## config.mk

```make
export PLATFORM = ihp-sg13g2
export DESIGN_NAME = pulse_window_counter
export DESIGN_NICKNAME = d
export VERILOG_FILES = /design/src/rtl/elder_care_pkg.sv /design/src/rtl/pulse_edge_qualifier.sv /design/src/rtl/pulse_window_counter.sv
export SDC_FILE = /design/constraint.sdc
export NUM_CORES = 1
export LEC_CHECK = 0
export ABC_AREA = 0
export BUFFER_PORTS_ARGS = -buffer_cell sg13g2_buf_4
export CAP_MARGIN = 20
export CORE_AREA = 25 25 129 132
export CTS_BUF_LIST = sg13g2_buf_16
export CTS_CLUSTER_SIZE = 8
export DETAILED_ROUTE_END_ITERATION = 12
export DIE_AREA = 0 0 154 157
export PLACE_DENSITY_LB_ADDON = 0.2
export SLEW_MARGIN = 20
export SYNTH_ARGS = -nofsm -noshare
export SYNTH_HDL_FRONTEND = slang
export SYNTH_HIERARCHICAL = 1
export SYNTH_SLANG_ARGS = --single-unit
export TNS_END_PERCENT = 5
```

## constraint.sdc

```tcl
create_clock -name clk -period 2.35 [get_ports clk]
set_clock_uncertainty 0.2 [all_clocks]
set_input_delay 0.1175 -clock clk [delete_from_list [all_inputs] [get_ports clk]]
set_output_delay 0.1175 -clock clk [all_outputs]
set_load 0.05 [all_outputs]
```

## src/rtl/elder_care_pkg.sv

```systemverilog
// Shared constants and types for the elder-care sensing blocks.
//   CLOCKS_PER_SECOND    : system clock rate (1 MHz)
//   PULSE_COUNT_W        : width of the per-window beat count
//   PULSE_WINDOW_SECONDS : beat counting window length
//   BPM_SCALE            : bpm = count * BPM_SCALE (60 s / 10 s window)
//   qual_state_t         : beat qualifier FSM states
package elder_care_pkg;

  localparam int CLOCKS_PER_SECOND    = 1_000_000;
  localparam int PULSE_COUNT_W        = 8;
  localparam int PULSE_WINDOW_SECONDS = 10;
  localparam int BPM_SCALE            = 6;

  typedef enum logic {
    ARMED   = 1'b0,
    REFRACT = 1'b1
  } qual_state_t;

  // Increment that sticks at all-ones.
  function automatic logic [PULSE_COUNT_W-1:0] sat_inc(input logic [PULSE_COUNT_W-1:0] v);
    return (&v) ? v : v + 1'b1;
  endfunction

endpackage

```

## src/rtl/pulse_edge_qualifier.sv

```systemverilog
// Conditions the raw pulse line and qualifies beats.
//   clk, reset : system clock, async active-high reset
//   enable     : low forces the qualifier ARMED and suppresses beats
//   pulse_in   : raw sensor pulse, asynchronous to clk
//   beat       : one-cycle pulse for each accepted rising edge
// Two-flop synchronizer, previous-value flop for edge detect, then a
// refractory FSM that blocks re-triggers for REFRACTORY_CYCLES clocks.
module pulse_edge_qualifier
  import elder_care_pkg::*;
#(
  parameter int REFRACTORY_CYCLES = 250_000
) (
  input  logic clk,
  input  logic reset,
  input  logic enable,
  input  logic pulse_in,
  output logic beat
);

  localparam int RW = (REFRACTORY_CYCLES > 1) ? $clog2(REFRACTORY_CYCLES) : 1;
  localparam logic [RW-1:0] REF_LOAD = RW'(REFRACTORY_CYCLES - 1);

  logic          s1, s2, s3;
  qual_state_t   state;
  logic [RW-1:0] ref_tmr;
  logic          rise, armed;

  assign rise  = s2 & ~s3;
  // The last refractory cycle (timer at 0) already accepts a new edge, so
  // beats exactly REFRACTORY_CYCLES apart both count.
  assign armed = (state == ARMED) || (ref_tmr == '0);
  assign beat  = enable & rise & armed;

  always_ff @(posedge clk or posedge reset) begin
    if (reset) begin
      s1      <= 1'b0;
      s2      <= 1'b0;
      s3      <= 1'b0;
      state   <= ARMED;
      ref_tmr <= '0;
    end else begin
      s1 <= pulse_in;
      s2 <= s1;
      s3 <= s2;
      if (!enable) begin
        state   <= ARMED;
        ref_tmr <= '0;
      end else if (beat) begin
        state   <= REFRACT;
        ref_tmr <= REF_LOAD;
      end else if (state == REFRACT) begin
        if (ref_tmr == '0) state <= ARMED;
        else               ref_tmr <= ref_tmr - 1'b1;
      end
    end
  end

endmodule

```

## src/rtl/pulse_window_counter.sv

```systemverilog
// Counts qualified heart beats over a fixed window and reports the count.
//   clk, reset     : system clock, async active-high reset
//   enable         : low idles the block and discards the running window
//   pulse_in       : raw sensor pulse, asynchronous to clk
//   pulse_count    : beats in the last completed window (saturates at 255)
//   count_valid    : one-cycle strobe when pulse_count updates
//   pulse_overflow : last completed window saturated
module pulse_window_counter
  import elder_care_pkg::*;
#(
  parameter int CLOCKS_PER_WINDOW = CLOCKS_PER_SECOND * PULSE_WINDOW_SECONDS,
  parameter int REFRACTORY_CYCLES = 250_000
) (
  input  logic                     clk,
  input  logic                     reset,
  input  logic                     enable,
  input  logic                     pulse_in,
  output logic [PULSE_COUNT_W-1:0] pulse_count,
  output logic                     count_valid,
  output logic                     pulse_overflow
);

  localparam int TW = $clog2(CLOCKS_PER_WINDOW);
  localparam logic [TW-1:0] WIN_LAST = TW'(CLOCKS_PER_WINDOW - 1);

  logic                     beat;
  logic [TW-1:0]            win_tmr;
  logic [PULSE_COUNT_W-1:0] run_cnt, cnt_next;
  logic                     run_ovf, ovf_next, terminal;

  pulse_edge_qualifier #(
    .REFRACTORY_CYCLES(REFRACTORY_CYCLES)
  ) u_qual (
    .clk     (clk),
    .reset   (reset),
    .enable  (enable),
    .pulse_in(pulse_in),
    .beat    (beat)
  );

  // Next-count values fold in a beat from the current cycle, so a beat on
  // the terminal cycle lands in the window being closed.
  assign terminal = (win_tmr == WIN_LAST);
  assign cnt_next = beat ? sat_inc(run_cnt) : run_cnt;
  assign ovf_next = run_ovf | (beat & (&run_cnt));

  always_ff @(posedge clk or posedge reset) begin
    if (reset) begin
      win_tmr        <= '0;
      run_cnt        <= '0;
      run_ovf        <= 1'b0;
      pulse_count    <= '0;
      count_valid    <= 1'b0;
      pulse_overflow <= 1'b0;
    end else if (!enable) begin
      win_tmr     <= '0;
      run_cnt     <= '0;
      run_ovf     <= 1'b0;
      count_valid <= 1'b0;
    end else if (terminal) begin
      win_tmr        <= '0;
      run_cnt        <= '0;
      run_ovf        <= 1'b0;
      pulse_count    <= cnt_next;
      pulse_overflow <= ovf_next;
      count_valid    <= 1'b1;
    end else begin
      win_tmr     <= win_tmr + 1'b1;
      run_cnt     <= cnt_next;
      run_ovf     <= ovf_next;
      count_valid <= 1'b0;
    end
  end

endmodule
```

## ihp-sg13g2_excerpts/config.mk

```make
# Excerpt of ihp-sg13g2/config.mk
# The design's config.mk overrides what is set with ?=.
export DONT_USE_CELLS += \
sg13g2_lgcp_1 \
sg13g2_sighold \
sg13g2_slgcp_1 \
sg13g2_dfrbp_2
export CORE_MARGIN ?= 17.5
export PLACE_DENSITY ?= 0.65
export MIN_ROUTING_LAYER    ?= Metal2
export MAX_ROUTING_LAYER    ?= Metal5
```

## ihp-sg13g2_excerpts/tech.lef

```lef
# Excerpt of ihp-sg13g2/lef/sg13g2_tech.lef
LAYER Metal2
  TYPE ROUTING ;
  DIRECTION VERTICAL ;
  PITCH 0.48 ;
  WIDTH 0.20 ;
END Metal2
LAYER Metal3
  TYPE ROUTING ;
  DIRECTION HORIZONTAL ;
  PITCH 0.42 ;
  WIDTH 0.20 ;
END Metal3
LAYER Metal4
  TYPE ROUTING ;
  DIRECTION VERTICAL ;
  PITCH 0.48 ;
  WIDTH 0.20 ;
END Metal4
LAYER Metal5
  TYPE ROUTING ;
  DIRECTION HORIZONTAL ;
  PITCH 0.42 ;
  WIDTH 0.20 ;
END Metal5
# Excerpt of ihp-sg13g2/lef/sg13g2_stdcell.lef
SITE CoreSite
  CLASS CORE ;
  SIZE 0.48 BY 3.78 ;
END CoreSite
```

## ihp-sg13g2_excerpts/setRC.tcl

```tcl
# Excerpt of ihp-sg13g2/setRC.tcl
# kohm/um and pF/um, for estimates until the routed wires are extracted.
set_layer_rc -layer Metal2 -resistance 2.53519E-03 -capacitance 1.69121E-04
set_layer_rc -layer Metal3 -resistance 1.54329E-03 -capacitance 1.82832E-04
set_layer_rc -layer Metal4 -resistance 6.31424E-04 -capacitance 1.66454E-04
set_layer_rc -layer Metal5 -resistance 6.84051E-04 -capacitance 8.57431E-05
set_wire_rc -signal -resistance 2.07259E-03 -capacitance 1.73072E-04
set_wire_rc -clock -resistance 2.48603E-03 -capacitance 1.44812E-04
```

## ihp-sg13g2_excerpts/cells.lib

```liberty
/* Parts of the Liberty data used for synthesis and timing (excerpt, values as in the source).
   Cells: for some kinds of gate, the type with the most total area after synthesis (run 1). Some
   cells of the worst setup path after synthesis (run 1) are included. Delay tables are given for
   some arcs of that path. Everything else is left out. */
/* ihp-sg13g2/lib/sg13g2_stdcell_typ_1p20V_25C.lib */
library (sg13g2_stdcell_typ_1p20V_25C) {
  delay_model : table_lookup;
  capacitive_load_unit (1,pf);
  leakage_power_unit : "1pW";
  time_unit : "1ns";
  voltage_unit : "1V";
  nom_temperature : 25;
  nom_voltage : 1.2;
  operating_conditions (sg13g2_stdcell_typ_1p20V_25C) {
    process : 1;
    temperature : 25;
    voltage : 1.2;
  }
  lu_table_template (TIMING_DELAY_7x7ds1) {
    variable_1 : input_net_transition;
    variable_2 : total_output_net_capacitance;
  }
  cell (sg13g2_and3_2) {
    area : 12.7008;
    pin (X) {
      direction : "output";
      function : "(A*B*C)";
      timing () {
        related_pin : "B";
        timing_sense : positive_unate;
        timing_type : combinational;
        cell_rise (TIMING_DELAY_7x7ds1) {
          index_1 ("0.0186, 0.0966, 0.174, 0.3294, 0.6408, 1.263, 2.5074");
          index_2 ("0.001, 0.0468, 0.078, 0.1296, 0.216, 0.36, 0.6");
          values ( \
            "0.121094, 0.210044, 0.255274, 0.32805, 0.448608, 0.648675, 0.982184", \
            "0.153584, 0.242931, 0.288392, 0.361214, 0.481827, 0.681967, 1.01656", \
            "0.179479, 0.270298, 0.315952, 0.388795, 0.509439, 0.709676, 1.04321", \
            "0.220003, 0.314374, 0.360346, 0.433504, 0.554166, 0.754666, 1.08818", \
            "0.280307, 0.381701, 0.428512, 0.500585, 0.62096, 0.820976, 1.15489", \
            "0.364509, 0.480918, 0.528895, 0.600924, 0.720674, 0.920686, 1.25366", \
            "0.480071, 0.618376, 0.672422, 0.747682, 0.869313, 1.06818, 1.39952" \
          );
        }
      }
    }
    pin (A) {
      direction : "input";
      capacitance : 0.00255446;
      rise_capacitance : 0.00255073;
      fall_capacitance : 0.00255819;
    }
    pin (B) {
      direction : "input";
      capacitance : 0.00252396;
      rise_capacitance : 0.00257083;
      fall_capacitance : 0.00247709;
    }
    pin (C) {
      direction : "input";
      capacitance : 0.00252784;
      rise_capacitance : 0.00258596;
      fall_capacitance : 0.00246972;
    }
  }
  cell (sg13g2_dfrbpq_1) {
    area : 48.9888;
    cell_leakage_power : 510.516;
    pin (Q) {
      direction : "output";
      function : "IQ";
    }
    pin (CLK) {
      direction : "input";
      capacitance : 0.00276968;
      rise_capacitance : 0.00296935;
      fall_capacitance : 0.00253673;
    }
    pin (D) {
      direction : "input";
      capacitance : 0.00141962;
      rise_capacitance : 0.00140953;
      fall_capacitance : 0.00142972;
    }
    pin (RESET_B) {
      direction : "input";
      capacitance : 0.00508666;
      rise_capacitance : 0.00509659;
      fall_capacitance : 0.00507838;
    }
    ff (IQ,IQN) {
      clear : "RESET_B'";
      clocked_on : "CLK";
      next_state : "D";
    }
  }
  cell (sg13g2_mux2_1) {
    area : 18.144;
    cell_leakage_power : 246.339;
    pin (X) {
      direction : "output";
      function : "(!S*A0)+(S*A1)";
    }
    pin (A0) {
      direction : "input";
      capacitance : 0.00278055;
      rise_capacitance : 0.00282301;
      fall_capacitance : 0.00273808;
    }
    pin (A1) {
      direction : "input";
      capacitance : 0.00288461;
      rise_capacitance : 0.0029269;
      fall_capacitance : 0.00284232;
    }
    pin (S) {
      direction : "input";
      capacitance : 0.00505031;
      rise_capacitance : 0.00509659;
      fall_capacitance : 0.00500403;
    }
  }
  cell (sg13g2_nor3_1) {
    area : 9.072;
    pin (Y) {
      direction : "output";
      function : "!(A+B+C)";
      timing () {
        related_pin : "C";
        timing_sense : negative_unate;
        timing_type : combinational;
        cell_rise (TIMING_DELAY_7x7ds1) {
          index_1 ("0.0186, 0.0966, 0.174, 0.3294, 0.6408, 1.263, 2.5074");
          index_2 ("0.001, 0.0234, 0.039, 0.0648, 0.108, 0.18, 0.3");
          values ( \
            "0.05497, 0.255903, 0.392517, 0.618077, 0.995398, 1.62475, 2.67217", \
            "0.079928, 0.28532, 0.42247, 0.648649, 1.02742, 1.6559, 2.70405", \
            "0.0963977, 0.315647, 0.452484, 0.678887, 1.0568, 1.68655, 2.73439", \
            "0.11943, 0.375461, 0.516709, 0.74326, 1.12112, 1.75048, 2.79877", \
            "0.152682, 0.473243, 0.633798, 0.873176, 1.25466, 1.88333, 2.93113", \
            "0.200094, 0.611651, 0.809913, 1.09075, 1.50509, 2.14683, 3.19143", \
            "0.268871, 0.802406, 1.05985, 1.41127, 1.91209, 2.6306, 3.7215" \
          );
        }
      }
    }
    pin (A) {
      direction : "input";
      capacitance : 0.00301098;
      rise_capacitance : 0.00297013;
      fall_capacitance : 0.00305182;
    }
    pin (B) {
      direction : "input";
      capacitance : 0.00302226;
      rise_capacitance : 0.00301265;
      fall_capacitance : 0.00303188;
    }
    pin (C) {
      direction : "input";
      capacitance : 0.00289876;
      rise_capacitance : 0.00297618;
      fall_capacitance : 0.00282134;
    }
  }
  cell (sg13g2_o21ai_1) {
    area : 9.072;
    cell_leakage_power : 126.64;
    pin (Y) {
      direction : "output";
      function : "!((A1+A2)*B1)";
    }
    pin (A1) {
      direction : "input";
      capacitance : 0.00337155;
      rise_capacitance : 0.00346418;
      fall_capacitance : 0.00327892;
    }
    pin (A2) {
      direction : "input";
      capacitance : 0.0033406;
      rise_capacitance : 0.00352754;
      fall_capacitance : 0.00315366;
    }
    pin (B1) {
      direction : "input";
      capacitance : 0.00320963;
      rise_capacitance : 0.00329962;
      fall_capacitance : 0.00311964;
    }
  }
}
```

---- Use of the excerpt's cells after synthesis (run 1) ----
instances and area
  library cell                   count  total area (sq um)
  dfrbpq_1                       65     3,184.3
  o21ai_1                        29     263.1
  mux2_1                         13     235.9
  nor3_1                         23     208.7
  and3_2                         1      12.7
  types not in the excerpt (31)  230    2,365.9
  all cells                      361    6,270.5

---- Worst setup path after synthesis (run 1), arc by arc ----
OpenSTA, ideal clock, no wires.
launch
  path kind ............................... reg-to-reg
  clock arrival at the launching flip-flop .. 0.0000 ns
arc by arc
  library cell  timing arc  edge in and out  input slew (ns)  fanout  load (pF)  arc delay (ns)
  dfrbpq_1      CLK to Q    rise to fall     0.0000           5       0.0173     0.1853
  nor4_2        A to Y      fall to rise     0.0613           5       0.0148     0.2083
  and3_2        B to X      rise to rise     0.1860           5       0.0174     0.2152
  a21oi_1       A1 to Y     rise to fall     0.0651           4       0.0118     0.1064
  nor3_1        C to Y      fall to rise     0.0925           5       0.0131     0.1896
  and4_1        B to X      rise to rise     0.2052           1       0.0023     0.1928
  buf_1         A to X      rise to rise     0.0394           6       0.0179     0.1081
  and4_1        D to X      rise to rise     0.0820           3       0.0110     0.1997
  mux2_1        S to X      rise to fall     0.0702           2       0.0053     0.1734
  mux2_1        A1 to X     fall to fall     0.0422           1       0.0014     0.1080
at the end point
  data arrival time ....................... 1.6868 ns
  required time ........................... 2.0266 ns
  slack ................................... 0.3398 ns

==> results of run 1 <==
==> final timing paths <==
check	start	end	slack (ps)
setup / recovery	u_qual/ref_tmr[5]	pulse_count[6]	290
hold / removal	u_qual/s2	u_qual/s3	20
min in group asynchronous	reset	u_qual/s1	70
hold reg to reg	u_qual/s2	u_qual/s3	20
setup reg to reg	u_qual/ref_tmr[5]	pulse_count[6]	290
max in group asynchronous	reset	run_cnt[2]	1330
==> synth_stat cells, drive strengths merged <==
library cell,n
dfrbpq,65
or3,12
a221oi,11
and4,5
a22oi,1
a21oi,21
o21ai,29
and3,11
and2,12
nand2,21
xor2,5
nor2b,8
nand3,13
nor3,24
buf,15
or4,7
nand2b,4
nor4,8
nor2,26
nand4,15
mux2,13
xnor2,8
inv,17
or2,4
a21o,6
==> layout make-up <==
type	instances	area, sq um
Sequential cell	65	3180
Timing Repair Buffer	39	408
Inverter	17	92.5
Clock inverter	15	81.6
Fill cell	486	3140
Multi-Input combinational cell	264	2860
Clock buffer	17	771
==> kinds of logic (layout without fill, tap and decap cells) <==
family / after synthesis / after routing / share of synthesized area (%)
muxes: 13 / 13 / 3.76
and+or+nand+nor: 170 / 170 / 27.4
DFF: 65 / 65 / 50.8
AOI/OAI and AO/OA: 68 / 68 / 11.4
xor gates and xnor gates: 13 / 13 / 3.01
buffers and inverters: 32 / 88 / 3.67
==> flip-flops by register name, summed over array words and instances, names as in the netlist <==
register        cells
win_tmr            24
u_qual/s2           1
pulse_count         8
u_qual/s3           1
u_qual/s1           1
u_qual/state        1
count_valid         1
run_ovf             1
run_cnt             8
pulse_overflow      1
u_qual/ref_tmr     18
==> routing by layer <==
metal	global-route usage [%]	wire length, um
Metal5	0	0
Metal4	0.0576	350
Metal3	9.29	4450
Metal2	16.3	5610
==> stage by stage <==
| step | cell area [sq um] | instances |
|---|---|---|
| detailed placement | 6490 | 382 |
| CTS | 7390 | 417 |
| floorplan | 6270 | 361 |
| global route | 7390 | 417 |
| finish | 7390 | 417 |
| global placement | 6490 | 382 |
==> power breakdown <==
part,internal [mW],switching (mW)
sequential,1.54,0.0262
combinational,0.0630,0.107
clock,1.06,0.412
total,2.67,0.545
==> cells in the final DEF, fill, tap and decap left out, drive strengths merged, types with 15 or more instances in the layout <==
cell and instances:
dfrbpq 65, buf 53, inv 32, o21ai 29, nor2 26, nor3 24, nand2 21, a21oi 21
nand4 15
==> impl_metrics.json, run 1 <==
{
  "grt_max_degree": 17,
  "crit_slowest_cell": "and4_1",
  "synthTopCellsByArea": "dfrbpq_1 (51%), o21ai_1 (4.2%), mux2_1 (3.8%)",
  "violations": "max-fanout violations",
  "antenna_found_initial": 0,
  "crit_chain": "nor4_2, and3_2, a21oi_1, nor3_1, and4_1, and4_1, mux2_1, mux2_1",
  "gp_congestion": 0.479,
  "grt_overflow": 0,
  "cp-end-kind": "flip-flop",
  "syn_area_sq_um": 6270,
  "synthCells": 361,
  "outcome": "complete, but fails checks",
  "placement.io_buffers": 13,
  "firstDrtPassIters": 4,
  "die_w_um": 154,
  "finalNetCount": 408,
  "ctsResizeCount": 0,
  "fanout_violations": 1,
  "finalHoldViolations": 0,
  "worst-path-stages": 8,
  "clock_latency_ps": 220,
  "vdd_drop_max_mv": 3.43,
  "place_hpwl_um": 7440,
  "crit_family": "simple AND/OR/NAND/NOR gates",
  "whs_ps": 21.9,
  "finalSetupTns_ps": 0,
  "critical_path_class": "reg2reg",
  "cpPeakStageDelay_ps": 250,
  "hold_depth": 0,
  "syn-num-nets": 365,
  "wl_um": 10400,
  "ys_ff_latch": 65,
  "avgSynthCellArea_sq_um": 17.4,
  "synth.largest_area_cell": "dfrbpq_1",
  "core_area_sq_um": 10500,
  "die_h_um": 157,
  "min_path_type": "reg2reg",
  "power-per-cell-area_nw_per_um2": 435,
  "rsz0062_at_grt": "false",
  "die_area_sq_um": 24200,
  "root_buffer": "buf_16",
  "ys_types": 36,
  "viasPerCell": 6.74,
  "p_leak_nw": 245,
  "area_growth_pct": 17.9,
  "path_max_fanout": 6,
  "yosysTopAreaCellShare_pct": 50.8,
  "cts_buffer_depth": 2,
  "slew_headroom_pct": 81.6,
  "place_ws_ps": 311,
  "finalPower_mw": 3.21,
  "cp_num_buf_inv": 0,
  "num_antenna_cells": 0,
  "grt_pass1_wl_um": 17000,
  "final_core_util_pct": 70.2,
  "htreeDepth": 4,
  "setup_viol": 0,
  "grt_pass1_vias": 2782,
  "row_count": 27,
  "start_util_pct": 59.5,
  "dr_total_vias": 2812,
  "crit_required_ps": 2250,
  "layout-drive-gt1-share_pct": 11.0,
  "critPathArrivalTime_ps": 1960,
  "startpoint_type": "flip-flop",
  "period_share_pct": 87.5,
  "path_clk_slew_ps": 20,
  "drt_iter0_markers": 229,
  "wl_per_cell_um": 24.9,
  "ioPinCount": 14,
  "setup_slack_ps": 294,
  "synth_seq_area_share_pct": 50.8,
  "grt_usage_pct": 6.18,
  "tap-cell-count": 0,
  "ys_warn_count": 4,
  "drv_cap": 0,
  "tightest_slew_ps": 461,
  "ctsHoldBuffers": 3,
  "cts_setup_buffers": 0,
  "fmax_ghz": 0.486,
  "final-max-slew-violation-count": 0,
  "cts.sinks": 65,
  "post-route-min-period_ps": 2060,
  "cts_buffers": 17,
  "route.detailed.drc": 0,
  "ant_nets": 0,
  "ff2ff_path_depth": 8,
  "cts_tree": "built"
}
Note: power is estimated with default switching activity, not from simulation.
==> inputs of run 2 (changes only) <==
--- a/config.mk
+++ b/config.mk
@@ -8,15 +8,13 @@
 export ABC_AREA = 0
 export BUFFER_PORTS_ARGS = -buffer_cell sg13g2_buf_4
 export CAP_MARGIN = 20
-export CORE_AREA = 25 25 129 132
+export CORE_AREA = 25 25 126 129
 export CTS_BUF_LIST = sg13g2_buf_16
-export CTS_CLUSTER_SIZE = 8
 export DETAILED_ROUTE_END_ITERATION = 12
-export DIE_AREA = 0 0 154 157
+export DIE_AREA = 0 0 151 154
 export PLACE_DENSITY_LB_ADDON = 0.2
 export SLEW_MARGIN = 20
 export SYNTH_ARGS = -nofsm -noshare
 export SYNTH_HDL_FRONTEND = slang
-export SYNTH_HIERARCHICAL = 1
 export SYNTH_SLANG_ARGS = --single-unit
 export TNS_END_PERCENT = 5
==> constraint.sdc (replaced) <==
create_clock -name clk -period 2.55 [get_ports clk]
set_clock_uncertainty 0.2 [all_clocks]
set_input_delay 0.1275 -clock clk [delete_from_list [all_inputs] [get_ports clk]]
set_output_delay 0.1275 -clock clk [all_outputs]
set_load 0.05 [all_outputs]
==> impl_metrics.json, run 2 <==
{
  "worstHoldEndpoint": "u_qual.s3",
  "synthCells": 353,
  "die_area_sq_um": 23300,
  "final_cells": 408,
  "fanout_violations": 1,
  "crit_required_ps": 2440,
  "finalHoldViolations": 0,
  "slew_headroom_pct": 87.5,
  "synth_common_cells": "dfrbpq_1 (65), nor2_1 (49), o21ai_1 (33)",
  "area_growth_pct": 18.8,
  "r2r_start": "win_tmr[0]",
  "hold_depth": 0,
  "wl_um": 9440,
  "finalNetCount": 399,
  "final-max-slew-violation-count": 0,
  "cts_tree": "built",
  "multiInputGateArea_sq_um": 2530,
  "layout_common_cells": "dfrbpq_1 (65), nor2_1 (49), inv_1 (34), o21ai_1 (33), nand2_1 (30)",
  "root_buffer": "buf_16",
  "yosysTopAreaCellShare_pct": 53.7,
  "cts_setup_buffers": 0,
  "whs_ps": 16.5,
  "drt_iter0_markers": 144,
  "synth.largest_area_cell": "dfrbpq_1",
  "cts.sinks": 65,
  "synthTopCellsByArea": "dfrbpq_1 (54%), nor2_1 (6.0%), o21ai_1 (5.0%)",
  "path_clk_slew_ps": 20,
  "violations": "max-fanout violations",
  "largest_register_ffs": 24,
  "power-per-cell-area_nw_per_um2": 420,
  "startpoint_type": "flip-flop",
  "final_core_util_pct": 68.9,
  "stdcell_area_sq_um": 7050,
  "num_antenna_cells": 0,
  "regMostFlops": "win_tmr",
  "ys_warn_count": 1,
  "drv_cap": 0,
  "regToRegSetupSlack_ps": 740,
  "tap-cell-count": 0,
  "worstHoldStart": "u_qual.s2",
  "path_max_fanout": 7,
  "ioPinCount": 14,
  "dr_total_vias": 2600,
  "syn-num-nets": 357,
  "route.detailed.drc": 0,
  "ff_latch_area_sq_um": 3180,
  "start_util_pct": 57.9,
  "setup_viol": 0,
  "critical_path_class": "reg2reg",
  "grt_overflow": 0,
  "ys.flop_type": "dfrbpq_1",
  "fillers": 469,
  "tightest_slew_ps": 313,
  "yosysMostFrequentCell": "dfrbpq_1",
  "rsz0062_at_grt": "false",
  "synth_seq_area_share_pct": 53.7,
  "ctsHoldBuffers": 3,
  "finalSetupTns_ps": 0,
  "clock_latency_ps": 210,
  "grt_pass1_wl_um": 16200,
  "avgSynthCellArea_sq_um": 16.8,
  "die_w_um": 151,
  "place_hpwl_um": 6720,
  "ant_nets": 0,
  "vdd_drop_max_mv": 3.61,
  "grt_max_degree": 17,
  "period_share_pct": 70.9,
  "p_leak_nw": 249,
  "largestRegisters": "win_tmr: 24 flops, u_qual.ref_tmr: 18 flops",
  "grt_usage_pct": 6.09,
  "syn_area_sq_um": 5930,
  "grt_pass1_vias": 2723,
  "gp_congestion": 0.449,
  "dp.cells": 373,
  "wl_per_cell_um": 23.1,
  "cts_buffers": 17,
  "core_area_sq_um": 10200,
  "htreeDepth": 4,
  "fmax_ghz": 0.553,
  "post-route-min-period_ps": 1810,
  "ff2ff_path_depth": 7,
  "cts_buffer_depth": 2,
  "outcome": "complete, but fails checks",
  "r2r_end": "win_tmr[10]",
  "die_h_um": 154,
  "mostFrequentLayoutCell": "dfrbpq_1",
  "critPathArrivalTime_ps": 1690,
  "row_count": 27,
  "layout-drive-gt1-share_pct": 9.31,
  "min_path_type": "reg2reg",
  "placement.io_buffers": 13,
  "dpl_cell_area_sq_um": 6150,
  "ys_types": 34,
  "ctsResizeCount": 0,
  "antenna_found_initial": 0,
  "cp-end-kind": "flip-flop",
  "ys_ff_latch": 65,
  "firstDrtPassIters": 4,
  "viasPerCell": 6.37
}
run 2: cell types whose count changed after synthesis, sizes merged, moves of 4 or more:
cell    before  now
or3         12    1
mux2        13    3
nor2        26   49
a221oi      11    3
or4          7    2
a21o         6    2
xor2         5   15
nand2       21   31
nor2b        8    4
o21ai       29   33
buf         15   11
run 2: cells by family (layout without fill, tap and decap cells):
group | count (synthesis) | count (layout) | synth area share, %
compound gates | 59 | 59 | 9.57
xor+xnor | 24 | 24 | 5.87
buf+inv | 31 | 86 | 3.61
flops | 65 | 65 | 53.7
mux | 3 | 3 | 0.917
simple gates | 171 | 171 | 26.4
run 2: report_power, final:
group          internal, mW  switching (mW)
clock                 0.977           0.379
combinational        0.0546          0.0979
sequential             1.43          0.0221
run 2: routing by layer:
layer | up-vias | global-route usage [%] | routed length [um]
Metal1 | 1371 | - | -
Metal2 | 1191 | 15.5 | 5270
Metal3 | 35 | 9.42 | 4000
Metal4 | 3 | 0 | 154
Metal5 | - | 0 | 12
run 2: layout make-up:
class	count	share of cell area, %
repair buffers	34	5.22
multi-input cells	257	35.9
inverters	20	1.57
clock inverters	15	1.16
flip-flops and latches	65	45.2
clock buffers	17	10.9
run 2: worst max path at each step:
stage,start,to,slack [ps],cells after the start
after floorplan,reset,count_valid,880,1
after global placement,u_qual.ref_tmr[0],pulse_count[1],860,6
after detailed placement,win_tmr[0],win_tmr[10],770,7
after CTS,win_tmr[0],win_tmr[10],750,7
after global routing,win_tmr[0],win_tmr[10],580,7
final,win_tmr[0],win_tmr[10],740,7
run 2: worst max-delay path: stages (launching register included):
cell	delay (ps)
dfrbpq_1	230
and4_1	230
nand4_1	190
nor3_1	190
nand2b_1	200
buf_1	180
buf_1	180
nor2_1	70
run 2: metrics by stage:
stage                     worst slack [ps]  power (mW)
after floorplan                        877        1.57
after global placement                 857        1.60
after detailed placement               766        1.61
after CTS                              754        2.97
after global routing                   577        3.04
final                                  743        2.96
